File: config.mk
export PLATFORM = ihp-sg13g2
export DESIGN_NAME = keypad_scan
export DESIGN_NICKNAME = d
export VERILOG_FILES = /design/src/rtl/keypad_pkg.sv /design/src/rtl/keypad_sync.sv /design/src/rtl/keypad_scan.sv
export SDC_FILE = /design/constraint.sdc
export NUM_CORES = 1
export LEC_CHECK = 0
export BUFFER_PORTS_ARGS = -buffer_cell sg13g2_buf_4
export CORE_UTILIZATION = 45
export CTS_BUF_LIST = sg13g2_buf_4 sg13g2_buf_8 sg13g2_buf_16
export CTS_CLUSTER_DIAMETER = 150
export DETAILED_ROUTE_END_ITERATION = 6
export REMOVE_ABC_BUFFERS = 1
export SETUP_SLACK_MARGIN = 0.05
export SLEW_MARGIN = 20
export SYNTH_ARGS = -nofsm -noshare
export SYNTH_HDL_FRONTEND = slang
export SYNTH_SLANG_ARGS = --single-unit
export TNS_END_PERCENT = 5
File: constraint.sdc
create_clock -name clk -period 3.6 [get_ports clk]
set_input_delay 0.18 -clock clk [delete_from_list [all_inputs] [get_ports clk]]
set_output_delay 0.18 -clock clk [all_outputs]
set_load 0.005 [all_outputs]
File: src/rtl/keypad_pkg.sv
// Shared types and helpers for the keypad scanner: FSM state encoding,
// code-width computation and parameter limits.
package keypad_pkg;

  typedef enum logic [1:0] {
    SCAN     = 2'd0,
    DEBOUNCE = 2'd1,
    PRESSED  = 2'd2,
    RELEASE  = 2'd3
  } state_t;

  localparam int MIN_ROWS       = 1;
  localparam int MAX_ROWS       = 8;
  localparam int MIN_COLS       = 1;
  localparam int MAX_COLS       = 8;
  localparam int MIN_SCAN_DIV   = 4;
  localparam int MIN_DB_CNT     = 2;
  localparam int MIN_REPEAT_DLY = 2;

  // Bits needed to index 'n' items, never less than one.
  function automatic int code_width(input int n);
    return (n > 1) ? $clog2(n) : 1;
  endfunction

endpackage

File: src/rtl/keypad_sync.sv
// Two-flop synchroniser for a bus of independent asynchronous level inputs.
module keypad_sync #(
  parameter int WIDTH = 1
) (
  input  logic             clk,
  input  logic             reset,
  input  logic [WIDTH-1:0] d,
  output logic [WIDTH-1:0] q
);

  logic [WIDTH-1:0] meta;

  // NOTE: non-blocking assignments keep meta->q a true two-stage pipeline.
  always_ff @(posedge clk or posedge reset) begin
    if (reset) begin
      meta <= '0;
      q    <= '0;
    end else begin
      meta <= d;
      q    <= meta;
    end
  end

endmodule

File: src/rtl/keypad_scan.sv
// Keypad column scanner with debounce, ghost rejection and press/release tracking.
// Build macro KEYPAD_REPEAT_EN adds periodic key_valid strobes while a key is held.
module keypad_scan
  import keypad_pkg::*;
#(
  parameter int NUM_ROWS   = 4,
  parameter int NUM_COLS   = 3,
  parameter int SCAN_DIV   = 1024,
  parameter int DB_CNT     = 16,
  parameter int REPEAT_DLY = 65536,
  localparam int CODE_W    = code_width(NUM_ROWS * NUM_COLS)
) (
  input  logic                clk,
  input  logic                reset,
  input  logic [NUM_ROWS-1:0] row,
  output logic [NUM_COLS-1:0] col,
  output logic [CODE_W-1:0]   key_code,
  output logic                key_valid,
  output logic                key_held
);

  localparam int ROW_W = code_width(NUM_ROWS);
  localparam int COL_W = code_width(NUM_COLS);
  localparam int DIV_W = code_width(SCAN_DIV);
  localparam int DB_W  = code_width(DB_CNT);

  if (NUM_ROWS < MIN_ROWS || NUM_ROWS > MAX_ROWS ||
      NUM_COLS < MIN_COLS || NUM_COLS > MAX_COLS ||
      SCAN_DIV < MIN_SCAN_DIV || DB_CNT < MIN_DB_CNT ||
      REPEAT_DLY < MIN_REPEAT_DLY) begin : g_param_check
    $error("keypad_scan: parameter out of range");
  end

  state_t              state, state_nxt;
  logic [NUM_ROWS-1:0] srow, cap_row;
  logic [ROW_W-1:0]    row_idx, srow_idx;
  logic [COL_W-1:0]    col_idx, col_idx_nxt;
  logic [DIV_W-1:0]    dwell_cnt;
  logic [DB_W-1:0]     db_cnt;
  logic                srow_zero, srow_onehot, last_dwell;
  logic                db_match, db_done, accept, rep_fire;

  keypad_sync #(.WIDTH(NUM_ROWS)) u_sync (
    .clk   (clk),
    .reset (reset),
    .d     (row),
    .q     (srow)
  );

  // NOTE: every always_comb output gets a default first, so no latch is inferred.
  always_comb begin
    srow_idx = '0;
    for (int i = 0; i < NUM_ROWS; i++) begin
      if (srow[i]) srow_idx = ROW_W'(i);
    end
  end

  assign srow_zero   = (srow == '0);
  assign srow_onehot = !srow_zero && ((srow & (srow - 1'b1)) == '0);
  assign last_dwell  = (dwell_cnt == DIV_W'(SCAN_DIV - 1));
  assign db_match    = (srow == cap_row);
  assign db_done     = (db_cnt == DB_W'(DB_CNT - 1));
  assign accept      = (state == DEBOUNCE) && db_match && db_done;
  assign col_idx_nxt = (col_idx == COL_W'(NUM_COLS - 1)) ? '0 : col_idx + 1'b1;

  always_ff @(posedge clk or posedge reset) begin
    if (reset) state <= SCAN;
    else       state <= state_nxt;
  end

  always_comb begin
    state_nxt = state;
    case (state)
      SCAN:     if (last_dwell && srow_onehot) state_nxt = DEBOUNCE;
      DEBOUNCE: if (!db_match)                 state_nxt = SCAN;
                else if (db_done)              state_nxt = PRESSED;
      PRESSED:  if (srow_zero)                 state_nxt = RELEASE;
      RELEASE:  if (!srow_zero)                state_nxt = PRESSED;
                else if (db_done)              state_nxt = SCAN;
    endcase
  end

  always_comb begin
    col      = NUM_COLS'(1) << col_idx;
    key_held = (state == PRESSED) || (state == RELEASE);
  end

  // The capture cycle and the first zero cycle in PRESSED both count as the
  // first stable cycle, so db_cnt starts at 1 on entry to DEBOUNCE/RELEASE.
  always_ff @(posedge clk or posedge reset) begin
    if (reset) begin
      col_idx   <= '0;
      dwell_cnt <= '0;
      db_cnt    <= '0;
      cap_row   <= '0;
      row_idx   <= '0;
      key_code  <= '0;
      key_valid <= 1'b0;
    end else begin
      key_valid <= accept || rep_fire;
      if (accept) key_code <= CODE_W'(int'(col_idx) * NUM_ROWS + int'(row_idx));
      case (state)
        SCAN: begin
          if (last_dwell) begin
            dwell_cnt <= '0;
            if (srow_onehot) begin
              cap_row <= srow;
              row_idx <= srow_idx;
              db_cnt  <= DB_W'(1);
            end else begin
              col_idx <= col_idx_nxt;
            end
          end else begin
            dwell_cnt <= dwell_cnt + 1'b1;
          end
        end
        DEBOUNCE: begin
          if (!db_match)     col_idx <= col_idx_nxt;
          else if (!db_done) db_cnt  <= db_cnt + 1'b1;
        end
        PRESSED: begin
          if (srow_zero) db_cnt <= DB_W'(1);
        end
        RELEASE: begin
          if (srow_zero) begin
            if (db_done) begin
              col_idx   <= col_idx_nxt;
              dwell_cnt <= '0;
            end else begin
              db_cnt <= db_cnt + 1'b1;
            end
          end
        end
      endcase
    end
  end

`ifdef KEYPAD_REPEAT_EN
  localparam int REP_W = code_width(REPEAT_DLY);

  logic [REP_W-1:0] rep_cnt;
  logic             rep_done;

  assign rep_done = (rep_cnt == REP_W'(REPEAT_DLY - 1));
  assign rep_fire = (state == PRESSED) && !srow_zero && rep_done;

  // Any cycle outside PRESSED (including a RELEASE bounce) restarts the interval.
  always_ff @(posedge clk or posedge reset) begin
    if (reset)                  rep_cnt <= '0;
    else if (state != PRESSED)  rep_cnt <= '0;
    else if (rep_done)          rep_cnt <= '0;
    else                        rep_cnt <= rep_cnt + 1'b1;
  end
`else
  assign rep_fire = 1'b0;
`endif

endmodule

File: ihp-sg13g2_excerpts/config.mk
# Some lines of ihp-sg13g2/config.mk
# The design's config.mk overrides what is set with ?=.
export DONT_USE_CELLS += \
sg13g2_lgcp_1 \
sg13g2_sighold \
sg13g2_slgcp_1 \
sg13g2_dfrbp_2
export IO_PLACER_V ?= Metal2
export IO_PLACER_H ?= Metal3
export CORE_MARGIN ?= 17.5
export PLACE_DENSITY ?= 0.65
export MIN_ROUTING_LAYER    ?= Metal2
export MAX_ROUTING_LAYER    ?= Metal5
File: ihp-sg13g2_excerpts/tech.lef
# Some lines of ihp-sg13g2/lef/sg13g2_tech.lef
LAYER Metal2
  TYPE ROUTING ;
  DIRECTION VERTICAL ;
  PITCH 0.48 ;
  WIDTH 0.20 ;
END Metal2
LAYER Metal3
  TYPE ROUTING ;
  DIRECTION HORIZONTAL ;
  PITCH 0.42 ;
  WIDTH 0.20 ;
END Metal3
LAYER Metal4
  TYPE ROUTING ;
  DIRECTION VERTICAL ;
  PITCH 0.48 ;
  WIDTH 0.20 ;
END Metal4
LAYER Metal5
  TYPE ROUTING ;
  DIRECTION HORIZONTAL ;
  PITCH 0.42 ;
  WIDTH 0.20 ;
END Metal5
# Some lines of ihp-sg13g2/lef/sg13g2_stdcell.lef
SITE CoreSite
  CLASS CORE ;
  SIZE 0.48 BY 3.78 ;
END CoreSite
File: ihp-sg13g2_excerpts/setRC.tcl
# Some lines of ihp-sg13g2/setRC.tcl
# Resistance in kohm and capacitance in pF, per um of wire. Final timing uses extracted values instead.
set_layer_rc -layer Metal2 -resistance 2.53519E-03 -capacitance 1.69121E-04
set_layer_rc -layer Metal3 -resistance 1.54329E-03 -capacitance 1.82832E-04
set_layer_rc -layer Metal4 -resistance 6.31424E-04 -capacitance 1.66454E-04
set_layer_rc -layer Metal5 -resistance 6.84051E-04 -capacitance 8.57431E-05
set_wire_rc -signal -resistance 2.07259E-03 -capacitance 1.73072E-04
set_wire_rc -clock -resistance 2.48603E-03 -capacitance 1.44812E-04
File: ihp-sg13g2_excerpts/cells.lib
/* Excerpt of the cell library that the flow read, with its values unchanged. Cells: for some kinds
   of gate, the type with the most total area after synthesis (run 1). It also covers part of the
   worst setup path after synthesis (run 1). Delay tables are given for some arcs of that path, cut
   to the rows and columns near its slews and loads. Where several tables fit an arc's edges, the
   slowest sets its delay; tables that set no delay on this path are left out. The other tables are
   samples, cut to their first index points. Other cells, attributes and tables are omitted. */
/* ihp-sg13g2/lib/sg13g2_stdcell_typ_1p20V_25C.lib */
library (sg13g2_stdcell_typ_1p20V_25C) {
  delay_model : table_lookup;
  capacitive_load_unit (1,pf);
  leakage_power_unit : "1pW";
  time_unit : "1ns";
  voltage_unit : "1V";
  input_threshold_pct_fall : 50;
  input_threshold_pct_rise : 50;
  nom_temperature : 25;
  nom_voltage : 1.2;
  output_threshold_pct_fall : 50;
  output_threshold_pct_rise : 50;
  slew_lower_threshold_pct_fall : 20;
  slew_lower_threshold_pct_rise : 20;
  slew_upper_threshold_pct_fall : 80;
  slew_upper_threshold_pct_rise : 80;
  operating_conditions (sg13g2_stdcell_typ_1p20V_25C) {
    process : 1;
    temperature : 25;
    voltage : 1.2;
  }
  power_lut_template (POWER_7x7ds1) {
    variable_1 : input_transition_time;
    variable_2 : total_output_net_capacitance;
  }
  lu_table_template (TIMING_DELAY_7x7ds1) {
    variable_1 : input_net_transition;
    variable_2 : total_output_net_capacitance;
  }
  power_lut_template (passive_POWER_7x1ds1) {
    variable_1 : input_transition_time;
  }
  cell (sg13g2_dfrbpq_1) {
    area : 48.9888;
    cell_leakage_power : 510.516;
    pin (Q) {
      direction : "output";
      function : "IQ";
      timing () {
        related_pin : "CLK";
        timing_sense : non_unate;
        timing_type : rising_edge;
        cell_rise (TIMING_DELAY_7x7ds1) {
          index_1 ("0.0186, 0.0966");
          index_2 ("0.0234, 0.039");
          values ( \
            "0.221556, 0.264872", \
            "0.259702, 0.303134" \
          );
        }
      }
    }
    pin (CLK) {
      direction : "input";
      capacitance : 0.00276968;
      internal_power () {
        rise_power (passive_POWER_7x1ds1) {
          index_1 ("0.0186, 0.0966");
          values ( \
            "0.0110468, 0.0106605" \
          );
        }
      }
    }
    pin (D) {
      direction : "input";
      capacitance : 0.00141962;
    }
    pin (RESET_B) {
      direction : "input";
      capacitance : 0.00508666;
    }
    ff (IQ,IQN) {
      clear : "RESET_B'";
      clocked_on : "CLK";
      next_state : "D";
    }
  }
  cell (sg13g2_mux2_1) {
    area : 18.144;
    cell_leakage_power : 246.339;
    pin (X) {
      direction : "output";
      function : "(!S*A0)+(S*A1)";
      timing () {
        related_pin : "S";
        timing_sense : negative_unate;
        timing_type : combinational;
        when : "(A0 * !A1)";
        cell_fall (TIMING_DELAY_7x7ds1) {
          index_1 ("0.0186, 0.0966, 0.174");
          index_2 ("0.001, 0.0234");
          values ( \
            "0.138607, 0.204684", \
            "0.171992, 0.237997", \
            "0.193266, 0.259153" \
          );
        }
      }
      internal_power () {
        related_pin : "S";
        rise_power (POWER_7x7ds1) {
          index_1 ("0.0186, 0.0966, 0.174");
          index_2 ("0.001, 0.0234");
          values ( \
            "0.00907677, 0.00945737", \
            "0.00898543, 0.00934673", \
            "0.00895423, 0.00924473" \
          );
        }
      }
    }
    pin (A0) {
      direction : "input";
      capacitance : 0.00278055;
    }
    pin (A1) {
      direction : "input";
      capacitance : 0.00288461;
    }
    pin (S) {
      direction : "input";
      capacitance : 0.00505031;
    }
  }
  cell (sg13g2_nand2b_1) {
    area : 9.072;
    pin (Y) {
      direction : "output";
      function : "!(!A_N*B)";
      timing () {
        related_pin : "B";
        timing_sense : negative_unate;
        timing_type : combinational;
        cell_fall (TIMING_DELAY_7x7ds1) {
          index_1 ("0.174, 0.3294");
          index_2 ("0.001, 0.0234, 0.039");
          values ( \
            "0.0754259, 0.198831, 0.266945", \
            "0.0940075, 0.24977, 0.326231" \
          );
        }
      }
    }
    pin (A_N) {
      direction : "input";
      capacitance : 0.00224218;
    }
    pin (B) {
      direction : "input";
      capacitance : 0.00302537;
    }
  }
  cell (sg13g2_nand4_1) {
    area : 10.8864;
    pin (Y) {
      direction : "output";
      function : "!(A*B*C*D)";
      timing () {
        related_pin : "A";
        timing_sense : negative_unate;
        timing_type : combinational;
        cell_fall (TIMING_DELAY_7x7ds1) {
          index_1 ("0.0966, 0.174");
          index_2 ("0.001, 0.0234");
          values ( \
            "0.0832838, 0.269501", \
            "0.101703, 0.302745" \
          );
        }
      }
    }
    pin (A) {
      direction : "input";
      capacitance : 0.00287103;
    }
    pin (B) {
      direction : "input";
      capacitance : 0.00301034;
    }
    pin (C) {
      direction : "input";
      capacitance : 0.00302907;
    }
    pin (D) {
      direction : "input";
      capacitance : 0.00299934;
    }
  }
  cell (sg13g2_nor2_1) {
    area : 7.2576;
    cell_leakage_power : 82.9235;
    pin (Y) {
      direction : "output";
      function : "!(A+B)";
    }
    pin (A) {
      direction : "input";
      capacitance : 0.00304068;
    }
    pin (B) {
      direction : "input";
      capacitance : 0.00291906;
    }
  }
  cell (sg13g2_nor4_2) {
    area : 21.7728;
    pin (Y) {
      direction : "output";
      function : "!(A+B+C+D)";
      timing () {
        related_pin : "C";
        timing_sense : negative_unate;
        timing_type : combinational;
        cell_rise (TIMING_DELAY_7x7ds1) {
          index_1 ("0.174, 0.3294");
          index_2 ("0.001, 0.0468");
          values ( \
            "0.13108, 0.416917", \
            "0.153907, 0.466131" \
          );
        }
      }
    }
    pin (A) {
      direction : "input";
      capacitance : 0.00575888;
    }
    pin (B) {
      direction : "input";
      capacitance : 0.00571716;
    }
    pin (C) {
      direction : "input";
      capacitance : 0.00567206;
    }
    pin (D) {
      direction : "input";
      capacitance : 0.00553397;
    }
  }
  cell (sg13g2_o21ai_1) {
    area : 9.072;
    cell_leakage_power : 126.64;
    pin (Y) {
      direction : "output";
      function : "!((A1+A2)*B1)";
      timing () {
        related_pin : "A2";
        timing_sense : negative_unate;
        timing_type : combinational;
        cell_rise (TIMING_DELAY_7x7ds1) {
          index_1 ("0.0186, 0.0966");
          index_2 ("0.001, 0.0234");
          values ( \
            "0.0584838, 0.216364", \
            "0.0878974, 0.251992" \
          );
        }
      }
    }
    pin (A1) {
      direction : "input";
      capacitance : 0.00337155;
    }
    pin (A2) {
      direction : "input";
      capacitance : 0.0033406;
    }
    pin (B1) {
      direction : "input";
      capacitance : 0.00320963;
    }
  }
  cell (sg13g2_xnor2_1) {
    area : 14.5152;
    cell_leakage_power : 194.767;
    pin (Y) {
      direction : "output";
      function : "!(A^B)";
    }
    pin (A) {
      direction : "input";
      capacitance : 0.00562179;
    }
    pin (B) {
      direction : "input";
      capacitance : 0.00508831;
    }
  }
}
# == After elaboration in Yosys (flattened, before gate mapping) ==
# Cells that the tools add are included.
# op_classes
mux,28
mul,0
div_mod_pow,0
shifts,1
n_bitwise,1
n_lt_le_gt_ge,0
addsub,5
n_eq_ne,18
n_reduce_logical,16
# ops
operator,count
10-bit two-way mux,3
2-bit two-way mux,14
4-bit two-way mux,6
10-bit one-hot mux with 2 select lines,1
2-bit inequality test (second input constant),9
4-bit one-hot mux with 4 select lines,1
10-bit by 1-bit adder with 10-bit output (second input constant),1
10-bit == test (second input constant),1
4-bit zero test,2
2-bit one-hot mux with 4 select lines,1
2-bit == test (second input constant),3
3-bit inequality test (second input constant),2
2-bit one-hot mux with 3 select lines,1
3-bit AND reduction,2
6-bit AND reduction,1
5-bit AND reduction,1
4-bit by 1-bit adder with 4-bit output (second input constant),1
4-bit by 2-bit adder with 4-bit output,1
4-bit bitwise AND,1
4-bit == test,1
4-bit == test (second input constant),1
1-bit logical AND,4
4-bit AND reduction,1
4-bit by 1-bit subtractor with 4-bit output (second input constant),1
9 further kinds,9
# word_totals
mem_bits_rw,0
word_cells,79
memories,0
rom_bits,0
out_inout_bits,9
input_bits,6
register_bits,37
latch_bits,0

# == Depth between registers and ports, before layout ==
# Gate-level depths: netlist (run 1).
# depth
ltp_word,7
ltp_mapped,6
mapped_depth_nobuf,5

# == Hierarchy ==
# A second synthesis (run 1) with hierarchy kept.
# unflattened
hier_cells,165
hier_area_um2,3238.7
# modules_own_cells
mod,cells_each,seq_area_each_um2,instances,area_per_inst_um2
keypad_scan,156,1420.7,1,2839.5
keypad_sync,9,391.9,1,399.2

# == Worst setup path before layout (run 1) ==
# OpenSTA, ideal clock, no wires.
# synth_path
path_kind,register to register
startpoint,register dwell_cnt[0]
endpoint,register col_idx[1]
period_less_slack_ns,1.196
path_stages_with_launch,6
arrival_time_ns,1.074
setup_ns,0.122
slack_ns,2.404
path_cell_list,dfrbpq_1 nand4_1 nor4_2 nand2b_1 o21ai_1 mux2_1
# synth_via
elab_chain_len,3
# synth_rtl
item,line_no,source
"start, declared",keypad_scan.sv:38,logic [DIV_W-1:0] dwell_cnt;
"start signal, assigned",keypad_scan.sv:114,dwell_cnt <= dwell_cnt + 1'b1;
10-bit == test,keypad_scan.sv:60,assign last_dwell = (dwell_cnt == DIV_W'(SCAN_DIV - 1));
2-bit inequality test (no line),n/a,
6-bit AND reduction (no line),n/a,
"end signal, assigned",keypad_scan.sv:111,col_idx <= col_idx_nxt;
"end signal, assigned",keypad_scan.sv:118,if (!db_match) col_idx <= col_idx_nxt;
"end signal, assigned",keypad_scan.sv:127,col_idx <= col_idx_nxt;
"end, declared",keypad_scan.sv:37,"logic [COL_W-1:0] col_idx, col_idx_nxt;"
# No other way between the ends.
# A chain may end at the register's enable or synchronous reset.

# == Final worst setup path (run 1) ==
# layout_path
startpoint,register dwell_cnt[1]
endpoint,register cap_row[2]
# layout_via
elab_chain_len,2
# layout_rtl
item,line_no,source
10-bit == test,keypad_scan.sv:60,
3-bit AND reduction (no line),n/a,
"end signal, assigned",keypad_scan.sv:107,cap_row <= srow;
"end, declared",keypad_scan.sv:35,"logic [NUM_ROWS-1:0] srow, cap_row;"
# No other way between the ends.

# == The excerpt's cells in the synthesized netlist (run 1) ==
# synth_cell_usage
lib_cell,count,area_um2
dfrbpq_1,37,1812.6
mux2_1,14,254.0
o21ai_1,15,136.1
nor2_1,12,87.1
xnor2_1,6,87.1
nor4_2,2,43.5
nand2b_1,4,36.3
nand4_1,3,32.7
types not in the excerpt (19),63,578.7
total,156,3068.1

# == Slew, load and delay along the worst setup path after synthesis (run 1) ==
# OpenSTA, ideal clock, no wires.
# synth_launch
path_kind,register to register
launch_clock_arrival_ns,0.0000
# synth_arcs
lib_cell,pins,edge_in_out,in_slew_ns,output_load_pF,cell_delay_ns
dfrbpq_1,CLK->Q,rise->rise,0.0000,0.0251,0.2172
nand4_1,A->Y,rise->fall,0.1100,0.0145,0.2002
nor4_2,C->Y,fall->rise,0.1982,0.0176,0.2395
nand2b_1,B->Y,rise->fall,0.2201,0.0032,0.0937
o21ai_1,A2->Y,fall->rise,0.0562,0.0102,0.1387
mux2_1,S->X,rise->fall,0.1388,0.0014,0.1849
# synth_path_end
arrival_time_ns,1.0742
required_time_ns,3.4782
slack_ns,2.4039

==> metrics.md, run 1 <==
| Metric | Value |
|---|---|
| Clock transition at path regs | `0.04 ns` |
| Die Ht | `117.6 um` |
| Critical path, cell by cell | `nand4_1, nor4_2, nand4_1, mux2_1` |
| Clock buffer depth | `2` |
| Fin util | `0.5266` |
| Multi-input gate area | `1179 um2` |
| Hold Path Class | `input port to register` |
| Vias per inst | `6.378` |
| Hold buffers post-CTS | `0` |
| Wire length on Metal3 | `~2.0 mm` |
| Worst skew pair latency | `0.22 ns` |
| H-tree levels | `3` |
| Critical path's top delay family | `simple AND/OR/NAND/NOR gates` |
| Vias | `about 1200` |
| Synth Register Bits | `37` |
| Fmax | `627.3 MHz` |
| Worst Path Buf+Inv | `0` |
| Synthesized area | `3068 um2` |
| Placer congestion estimate | `0.4843` |
| Hold slack | `0.04286 ns` |
| Leading area contributor after synthesis | `dfrbpq_1` |
| Crit share post-route | `0.4428` |
| Clock root cell | `buf_4` |
| Critical register-to-register path endpoint | `cap_row[2]` |
| Setup TNS Final | `0 ns` |
| Setup violators final | `0` |
| Capture point of the worst path | `cap_row[2]` |
| R2R cell count | `4` |
| First-pass GRT wire length | `7.142 mm` |
| CP max-delay cell | `nand4_1` |
| Buffers on Ports | `14` |
| Max rail drop VDD | `2971 uV` |
| Crit path launch type | `register` |
| CP Launch Point | `dwell_cnt[1]` |
| I/O pin count | `15` |
| GR Util All Layers | `0.04756` |
| Post-Route Skew | `0.003386 ns` |
| DP HPWL | `3.272 mm` |
| Routed WL | `between 4 and 5 mm` |
| Synth-to-Final Area Change | `11.83%` |
| Most used DFF post-synth | `dfrbpq_1` |
| # fillers | `349` |
| Die footprint | `approximately 14000 um2` |
| Post-CTS Setup Inserts | `0` |
| Antenna-violating nets left | `0` |
| Area contributors post-synth | `dfrbpq_1 (59%), mux2_1 (8.3%), o21ai_1 (4.4%)` |
| Critical path endpoint category | `register` |
| Worst Path Max Fanout | `7` |
| Endpoints failing hold | `0` |
| DR iter-0 viols | `36` |
| Area occupied by registers | `1813 um2` |
| Reg2reg start | `dwell_cnt[1]` |
| Status | `complete, no violations` |
| Drt first pass iters | `4` |
| Largest net degree at the start of global routing | `9` |
| Fraction of layout cells with a size suffix above 1 | `0.1351` |
| Top cells by count, synth | `dfrbpq_1 (37), o21ai_1 (15), mux2_1 (14)` |
| CP peak stage delay | `0.44 ns` |
| Most frequent CP cell | `nand4_1` |
| Register area share after synthesis | `0.5908` |
| Residual DRC count | `0` |
| WP data required | `approximately 3.7 ns` |
| Starting Density | `0.4709` |
| Count leader, synth | `dfrbpq_1` |
| Cts repair resizes | `0` |
| Die width | `approximately 120 um` |
| CTS tree | `built` |
| Critical path arrival | `1.70 ns` |
| Tap cell count | `0` |
| Vias in the first global route | `1200` |
| Library cells used by synthesis | `27` |
| Ant diodes | `0` |
| Metal4 WL post-DR | `roughly 15 um` |
| Max-cap violations | `0` |
| Post-synth top area share | `0.5908` |
| Post-layout minimum cycle time | `1.594 ns` |
| Gr ovfl total | `0` |
| Slew headroom | `0.8296` |
| YS warnings | `1` |
| Max-fanout violation count | `0` |
| Critical path type | `register to register` |
| WL Metal2 | `between 2 and 2.5 mm` |
| Slew @ Worst Pin | `0.4274 ns` |
| Placed Area | `3284 um2` |
| Leak | `0.2127 uW` |
| Final slew viol count | `0` |
| Row cnt | `21` |
| Design area | `3431 um2` |
| Reg2Reg Setup Slack | `2.01 ns` |
| Antenna violations before repair | `0` |
| Power per cell area | `between 200 and 250 nW/um2` |
| Syn_area_per_cell | `around 20 um2` |
| CTS Buf Count | `9` |
| Clock Sinks | `37` |
| Critical Path Stages | `4` |
| Cells after synthesis | `between 150 and 200` |
| RSZ-0062 raised after global routing | `false` |
| Routed length per instance | `~24 um` |
| Layout Nets | `190` |
| Core ar. | `6516 um2` |
[layer usage]
| layer | vias to the layer above | share of wire | track usage |
|---|---|---|---|
| Metal5 | - | 0 | 0 |
| Metal2 | 540 | 0.55 | 0.1226 |
| Metal4 | 0 | 0.0034 | 0 |
| Metal1 | 634 | - | - |
| Metal3 | 6 | 0.45 | 0.07381 |
[where the power goes]
group	switching, uW	internal (uW)
clock	90.1	93.9
sequential	2.47	552
combinational	7.72	6.12
total	100	652
[worst min-delay path by stage]
stage,start,to,slack [ns],cells past startpoint
after floorplan,u_sync.meta[0],u_sync.q[0],0.18,0
after global placement,u_sync.meta[1],u_sync.q[1],0.18,0
after detailed placement,u_sync.meta[2],u_sync.q[2],0.18,0
after CTS,row[3],u_sync.meta[3],0.03,1
after global routing,row[3],u_sync.meta[3],0.01,1
final,row[3],u_sync.meta[3],0.04,1
[layout by cell type, fill, tap and decap left out]
master	synthesis	layout
o21ai_1	15	15
dfrbpq_1	37	37
or4_1	1	1
nand3b_1	1	1
nor4_2	2	2
nor2_1	12	12
or2_1	4	4
a21oi_1	7	7
inv_1	7	10
xnor2_1	6	6
buf_4	1	23
nor2b_1	2	2
and3_1	1	1
and2_1	2	2
nor3_1	8	8
a22oi_1	2	2
mux2_1	14	14
and4_1	1	1
nand2_1	11	11
nand4_1	3	3
nand3_1	6	6
xor2_1	2	2
a221oi_1	2	2
nand2b_1	4	4
buf_1	2	7
a21o_1	2	2
[sequential cells by signal, summed over array words and instances (netlist names)]
| name | count |
|---|---|
| row_idx | 2 |
| col_idx | 2 |
| cap_row | 4 |
| dwell_cnt | 10 |
| u_sync.meta | 4 |
| key_valid | 1 |
| db_cnt | 4 |
| key_code | 4 |
| u_sync.q | 4 |
| state | 2 |
[cells by family (layout without fill, tap and decap cells)]
logic type	count (synthesis)	in the layout	synth area share
AO/OA/AOI/OAI	28	28	0.08987
multiplexers	14	14	0.08279
flip-flops	37	37	0.5908
buffers and inverters	11	40	0.02484
AND/OR/NAND/NOR	58	58	0.1739
XOR/XNOR	8	8	0.03785
[through the flow]
stage / cells / setup WS [ns] / power, uW
6_report: 185 / 2.006 / 752.4
2_1_floorplan: 152 / 2.242 / 568.0
3_3_place_gp: 173 / 2.103 / 573.8
3_5_place_dp: 173 / 2.017 / 574.3
4_1_cts: 185 / 2.015 / 757.7
5_1_grt: 185 / 1.900 / 776.5
[cell type report]
| type | count | share of cell area |
|---|---|---|
| Clock inverter | 3 | 0.004759 |
| Inverter | 7 | 0.01111 |
| Clock buffer | 9 | 0.03808 |
| Multi-Input combinational cell | 108 | 0.3437 |
| Sequential cell | 37 | 0.5283 |
| Timing Repair Buffer | 21 | 0.07403 |
(Power assumes the default switching activity.)
==> run 2, diff against run 1 <==
clock period = 1.6 ns   (was 3.6 ns; I/O delays follow)
==> run 2 against run 1 <==
Hold slack better by 0.084 ns; clock power is 130% higher; via count is 4.8% higher.
==> metrics.md, run 2 (same netlist as run 1, synthesis figures left out) <==
| Metric | Value |
|---|---|
| Status | `complete, no violations (unchanged)` |
| R2R cell count | `5 (was 4)` |
| Crit path launch type | `register (unchanged)` |
| Residual DRC count | `0 (unchanged)` |
| Critical path endpoint category | `register (unchanged)` |
| Routed length per instance | `23.49 um (was 23.69 um)` |
| Fmax | `699.4 MHz (was 627.3 MHz)` |
| Commonest non-fill, non-tap cell in the layout | `dfrbpq_1 (unchanged)` |
| H-tree levels | `3 (unchanged)` |
| Ant diodes | `0 (unchanged)` |
| Max-fanout violation count | `0 (unchanged)` |
| Endpoints failing hold | `0 (unchanged)` |
| CTS Buf Count | `9 (unchanged)` |
| WL Metal2 | `2.298 mm (was 2.409 mm)` |
| Starting Density | `0.4709 (unchanged)` |
| Gr ovfl total | `0 (unchanged)` |
| Synth-to-Final Area Change | `14.96% (was 11.83%)` |
| Power per cell area | `482.7 nW/um2 (was 219.3 nW/um2)` |
| Die width | `117.6 um (unchanged)` |
| Critical path arrival | `1.54 ns (was 1.70 ns)` |
| CTS tree | `built (unchanged)` |
| Clock root cell | `buf_4 (unchanged)` |
| Layout Nets | `198 (was 190)` |
| Most frequent CP cell | `nand4_1 (unchanged)` |
| Max-cap violations | `0 (unchanged)` |
| Clock transition at path regs | `0.04 ns (about the same)` |
| CP max-delay cell | `nor4_2 (was nand4_1)` |
| Post-layout minimum cycle time | `1.430 ns (was 1.594 ns)` |
| Metal4 WL post-DR | `126 um (was 15 um)` |
| Row cnt | `21 (unchanged)` |
| Critical path, cell by cell | `nand4_1, nor4_2, nand4_1, buf_1, mux2_1 (was nand4_1, nor4_2, nand4_1, mux2_1)` |
| Die footprint | `13820 um2 (unchanged)` |
| Post-Route Skew | `0.004360 ns (was 0.003386 ns)` |
| Wire length on Metal3 | `2.109 mm (was 1.957 mm)` |
| Antenna violations before repair | `0 (unchanged)` |
| Largest net degree at the start of global routing | `9 (unchanged)` |
| Worst skew pair latency | `0.23 ns (was 0.22 ns)` |
| Pre-CTS WS | `0.1745 ns (was 2.017 ns)` |
| Most frequent cells in the layout | `dfrbpq_1 (37), buf_4 (23), o21ai_1 (15), mux2_1 (14), nor2_1 (12) (unchanged)` |
| Worst Path Buf+Inv | `1 (was 0)` |
| WP data required | `1.71 ns (was 3.71 ns)` |
| Leak | `0.2065 uW (was 0.2127 uW)` |
| Clock Sinks | `37 (unchanged)` |
| Clock buffer depth | `2 (unchanged)` |
| I/O pin count | `15 (unchanged)` |
| Routed WL | `4.534 mm (was 4.382 mm)` |
| Worst Path Max Fanout | `8 (was 7)` |
| Top reg by flops | `dwell_cnt (unchanged)` |
| Slew headroom | `0.8637 (was 0.8296)` |
| CP peak stage delay | `0.30 ns (was 0.44 ns)` |
| Vias | `1237 (was 1180)` |
| Flip-flop count of the largest register after layout | `10 (unchanged)` |
| Drt first pass iters | `4 (unchanged)` |
| Crit share post-route | `0.8936 (was 0.4428)` |
| Critical register-to-register path endpoint | `cap_row[0] (was cap_row[2])` |
| Critical path type | `register to register (unchanged)` |
| Critical path's top delay family | `simple AND/OR/NAND/NOR gates (unchanged)` |
| DP HPWL | `3.355 mm (was 3.272 mm)` |
| RSZ-0062 raised after global routing | `false (unchanged)` |
| Die Ht | `117.6 um (unchanged)` |
| Buffers on Ports | `14 (unchanged)` |
| Antenna-violating nets left | `0 (unchanged)` |
| Reg2reg start | `dwell_cnt[0] (was dwell_cnt[1])` |
| Critical Path Stages | `5 (was 4)` |
| Core ar. | `6516 um2 (unchanged)` |
| Setup TNS Final | `0 ns (unchanged)` |
| Setup violators final | `0 (unchanged)` |
| Worst setup margin | `0.1702 ns (was 2.006 ns)` |
| Placer congestion estimate | `0.4825 (was 0.4843)` |
| Tap cell count | `0 (unchanged)` |
| Max rail drop VDD | `3142 uV (was 2971 uV)` |
| GR Util All Layers | `0.04979 (was 0.04756)` |
| Vias in the first global route | `1244 (was 1200)` |
| Slew @ Worst Pin | `0.3418 ns (was 0.4274 ns)` |
| Reg2Reg Setup Slack | `0.17 ns (was 2.01 ns)` |
| Vias per inst | `6.409 (was 6.378)` |
| Final slew viol count | `0 (unchanged)` |
| First-pass GRT wire length | `7.408 mm (was 7.142 mm)` |
| DR iter-0 viols | `40 (was 36)` |
| Hold Path Class | `input port to asynchronous set/reset pin (was input port to register)` |
| Fraction of layout cells with a size suffix above 1 | `0.1347 (was 0.1351)` |
| Fin util | `0.5414 (was 0.5266)` |
[run 2: changes by cell type in the layout (fill, tap and decap cells not counted)]
cell / before / now
buf_1: 7 / 10
buf_2: 0 / 1
dlygate4sd3_1: 0 / 4
[run 2: repair_timing]
item,in CTS,in global routing
hold buffers,4,0
endpoints found under the setup margin,0,3
setup buffers,0,1
endpoints found under the hold margin,4,0
gates resized for setup,0,0
[run 2: stage by stage]
step	cells	total power, uW	hold slack (ns)	instance area (um2)
floorplan	152	1278	0.1122	3030
global placement	176	1292	0.1718	3306
detailed placement	176	1293	0.1724	3306
CTS	192	1714	0.1224	3518
global route	193	1753	0.1291	3527
finish	193	1703	0.1269	3527
[run 2: worst max path at each step]
stage / slack, ns / start / endpoint
floorplan: 0.24 / dwell_cnt[0] / cap_row[0]
global placement: 0.27 / u_sync.q[3] / db_cnt[0]
detailed placement: 0.17 / u_sync.q[2] / db_cnt[0]
CTS: 0.16 / u_sync.q[2] / db_cnt[0]
global route: 0.06 / dwell_cnt[0] / col_idx[0]
finish: 0.17 / dwell_cnt[0] / cap_row[0]
[run 2: metal layers]
metal,track usage,share of wire,up-vias
Metal1,-,-,647
Metal5,0,0,-
Metal2,0.1264,0.51,564
Metal3,0.07871,0.47,26
Metal4,0,0.028,0
[run 2: layout make-up]
type                       count  area (um2)
timing repair buffer          29       350.2
inverter                       7       38.10
multi-input combinational    108        1179
fill                         350        2988
clock buffer                   9       130.6
sequential                    37        1813
clock inverter                 3       16.33
[run 2: where the power goes]
group | internal, uW | switching [uW] | total [uW]
sequential | 1240 | 5.38 | 1250
combinational | 19.7 | 18.6 | 38.3
clock | 211 | 206 | 417
==> run 3, diff against run 2 <==
CAP_MARGIN = 10   (was not set)
CORE_MARGIN = 20   (was not set)
clock period = 1.65 ns   (was 1.6 ns; I/O delays follow)
==> run 3 against run 2 <==
Sequential power decreased by 3%; combinational power decreased by 4%; via count decreased by 0.73%; final cell count decreased by 1.6%; sequential cell count unchanged; critical path depth unchanged; critical endpoint is now cap_row[3]; largest cell class unchanged; largest power group unchanged; highest routed layer unchanged.
==> metrics.md, run 3 (same netlist as run 1, synthesis figures left out) <==
| Metric | Value |
|---|---|
| Status | `complete, no violations (unchanged)` |
| Cts repair resizes | `0 (unchanged)` |
| Setup violators final | `0 (unchanged)` |
| Vias | `1228 (was 1237)` |
| Top reg by flops | `dwell_cnt (unchanged)` |
| Critical path arrival | `1.50 ns (was 1.54 ns)` |
| Slew @ Worst Pin | `0.3936 ns (was 0.3418 ns)` |
| Hold slack | `0.1434 ns (was 0.1269 ns)` |
| Hold Path Class | `input port to asynchronous set/reset pin (unchanged)` |
| Synth-to-Final Area Change | `14.25% (was 14.96%)` |
| Routed WL | `4.584 mm (was 4.534 mm)` |
| Drt first pass iters | `4 (unchanged)` |
| Slew headroom | `0.8430 (was 0.8637)` |
| DR iter-0 viols | `39 (was 40)` |
| Max-fanout violation count | `0 (unchanged)` |
| Final slew viol count | `0 (unchanged)` |
| Row cnt | `21 (unchanged)` |
| Ant diodes | `0 (unchanged)` |
| Clock root cell | `buf_4 (unchanged)` |
| Reg2Reg Setup Slack | `0.25 ns (was 0.17 ns)` |
| Critical path endpoint category | `register (unchanged)` |
| Die width | `122.6 um (was 117.6 um)` |
| WP data required | `1.75 ns (was 1.71 ns)` |
| Die footprint | `15020 um2 (was 13820 um2)` |
| Routed length per instance | `24.13 um (was 23.49 um)` |
| R2R cell count | `5 (unchanged)` |
| Reg2reg start | `dwell_cnt[0] (unchanged)` |
| Flip-flop count of the largest register after layout | `10 (unchanged)` |
| I/O pin count | `15 (unchanged)` |
| Power per cell area | `472.2 nW/um2 (was 482.7 nW/um2)` |
| Residual DRC count | `0 (unchanged)` |
| Fmax | `715.2 MHz (was 699.4 MHz)` |
| Max rail drop VDD | `3822 uV (was 3142 uV)` |
| Most frequent cells in the layout | `dfrbpq_1 (37), buf_4 (23), o21ai_1 (15), mux2_1 (14), nor2_1 (12) (unchanged)` |
| RSZ-0062 raised after global routing | `false (unchanged)` |
| Vias per inst | `6.463 (was 6.409)` |
| Clock transition at path regs | `0.04 ns (about the same)` |
| Critical path type | `register to register (unchanged)` |
| Critical register-to-register path endpoint | `cap_row[3] (was cap_row[0])` |
| Starting Density | `0.4709 (unchanged)` |
| CTS tree | `built (unchanged)` |
| Setup TNS Final | `0 ns (unchanged)` |
| H-tree levels | `3 (unchanged)` |
| Tap cell count | `0 (unchanged)` |
| CTS Buf Count | `9 (unchanged)` |
| Commonest non-fill, non-tap cell in the layout | `dfrbpq_1 (unchanged)` |
| Crit share post-route | `0.8474 (was 0.8936)` |
| Max-cap violations | `0 (unchanged)` |
| Post-layout minimum cycle time | `1.398 ns (was 1.430 ns)` |
| Worst skew pair latency | `0.22 ns (was 0.23 ns)` |
| GR Util All Layers | `0.04595 (was 0.04979)` |
| Core ar. | `6516 um2 (unchanged)` |
| Clock buffer depth | `2 (unchanged)` |
| Antenna violations before repair | `0 (unchanged)` |
| Clock Sinks | `37 (unchanged)` |
| Leak | `0.2066 uW (was 0.2065 uW)` |
| Largest net degree at the start of global routing | `9 (unchanged)` |
| Layout Nets | `195 (was 198)` |
| Vias in the first global route | `1295 (was 1244)` |
| Gr ovfl total | `0 (unchanged)` |
| Die Ht | `122.6 um (was 117.6 um)` |
| # fillers | `356 (was 350)` |
| Endpoints failing hold | `0 (unchanged)` |
| Worst Path Max Fanout | `8 (unchanged)` |
| Placer congestion estimate | `0.5058 (was 0.4825)` |
| Buffers on Ports | `14 (unchanged)` |
| First-pass GRT wire length | `7.754 mm (was 7.408 mm)` |
| Area occupied by registers | `1813 um2 (unchanged)` |
| Antenna-violating nets left | `0 (unchanged)` |
| Multi-input gate area | `1179 um2 (unchanged)` |
| Crit path launch type | `register (unchanged)` |
| Post-Route Skew | `0.005989 ns (was 0.004360 ns)` |
| Fraction of layout cells with a size suffix above 1 | `0.1368 (was 0.1347)` |
| DP HPWL | `3.341 mm (was 3.355 mm)` |
run 3: changes by cell type in the layout (fill, tap and decap cells not counted):
cell,previous run,this run
buf_1,10,7
run 3: power by group:
group	internal, uW	total, uW	switching, uW
Sequential	1200	1210	5.20
Clock	205	410	204
Combinational	18.7	36.7	18.0
run 3: worst max-delay path: stages, from the launching register on:
cell	delay (ns)
dfrbpq_1	0.26
nand4_1	0.24
nor4_2	0.29
nand4_1	0.16
buf_1	0.17
mux2_1	0.17
run 3: cell type report:
type                    count  share of cell area
flip-flops and latches     37              0.5171
multi-input cells         108              0.3364
repair buffers             26             0.09369
clock buffers               9             0.03727
inverters                   7             0.01087
clock inverters             3            0.004658
run 3: through the flow:
step	setup WS, ns	std cells	total power (uW)	utilization	instance area (um2)
after floorplan	0.2921	152	1239	-	3030
final	0.2517	190	1655	0.5380	3505
after global placement	0.3227	174	1252	0.5054	3293
after global routing	0.1681	190	1706	0.5380	3505
after detailed placement	0.2738	174	1254	0.5054	3293
after CTS	0.2524	190	1668	0.5380	3505
run 3: worst max-delay path by stage:
| stage | start | depth (start not counted) | end | slack [ns] |
|---|---|---|---|---|
| finish | dwell_cnt[0] | 5 | cap_row[3] | 0.25 |
| global route | u_sync.q[3] | 4 | db_cnt[0] | 0.17 |
| CTS | dwell_cnt[0] | 5 | cap_row[3] | 0.25 |
| detailed placement | dwell_cnt[0] | 5 | cap_row[2] | 0.27 |
| global placement | dwell_cnt[0] | 5 | cap_row[2] | 0.32 |
| floorplan | dwell_cnt[0] | 4 | cap_row[0] | 0.29 |
run 3: repair_timing:
item,CTS,global route
hold buffers,4,0
hold endpoints to repair,4,0
endpoints found under the setup margin,0,0
setup buffers,0,0
run 3: layer usage:
metal,GRT usage,vias to the layer above,routed length [um]
Metal1,-,643,-
Metal2,0.1174,567,2505
Metal3,0.07202,18,2011
Metal4,0,0,66
Metal5,0,-,0
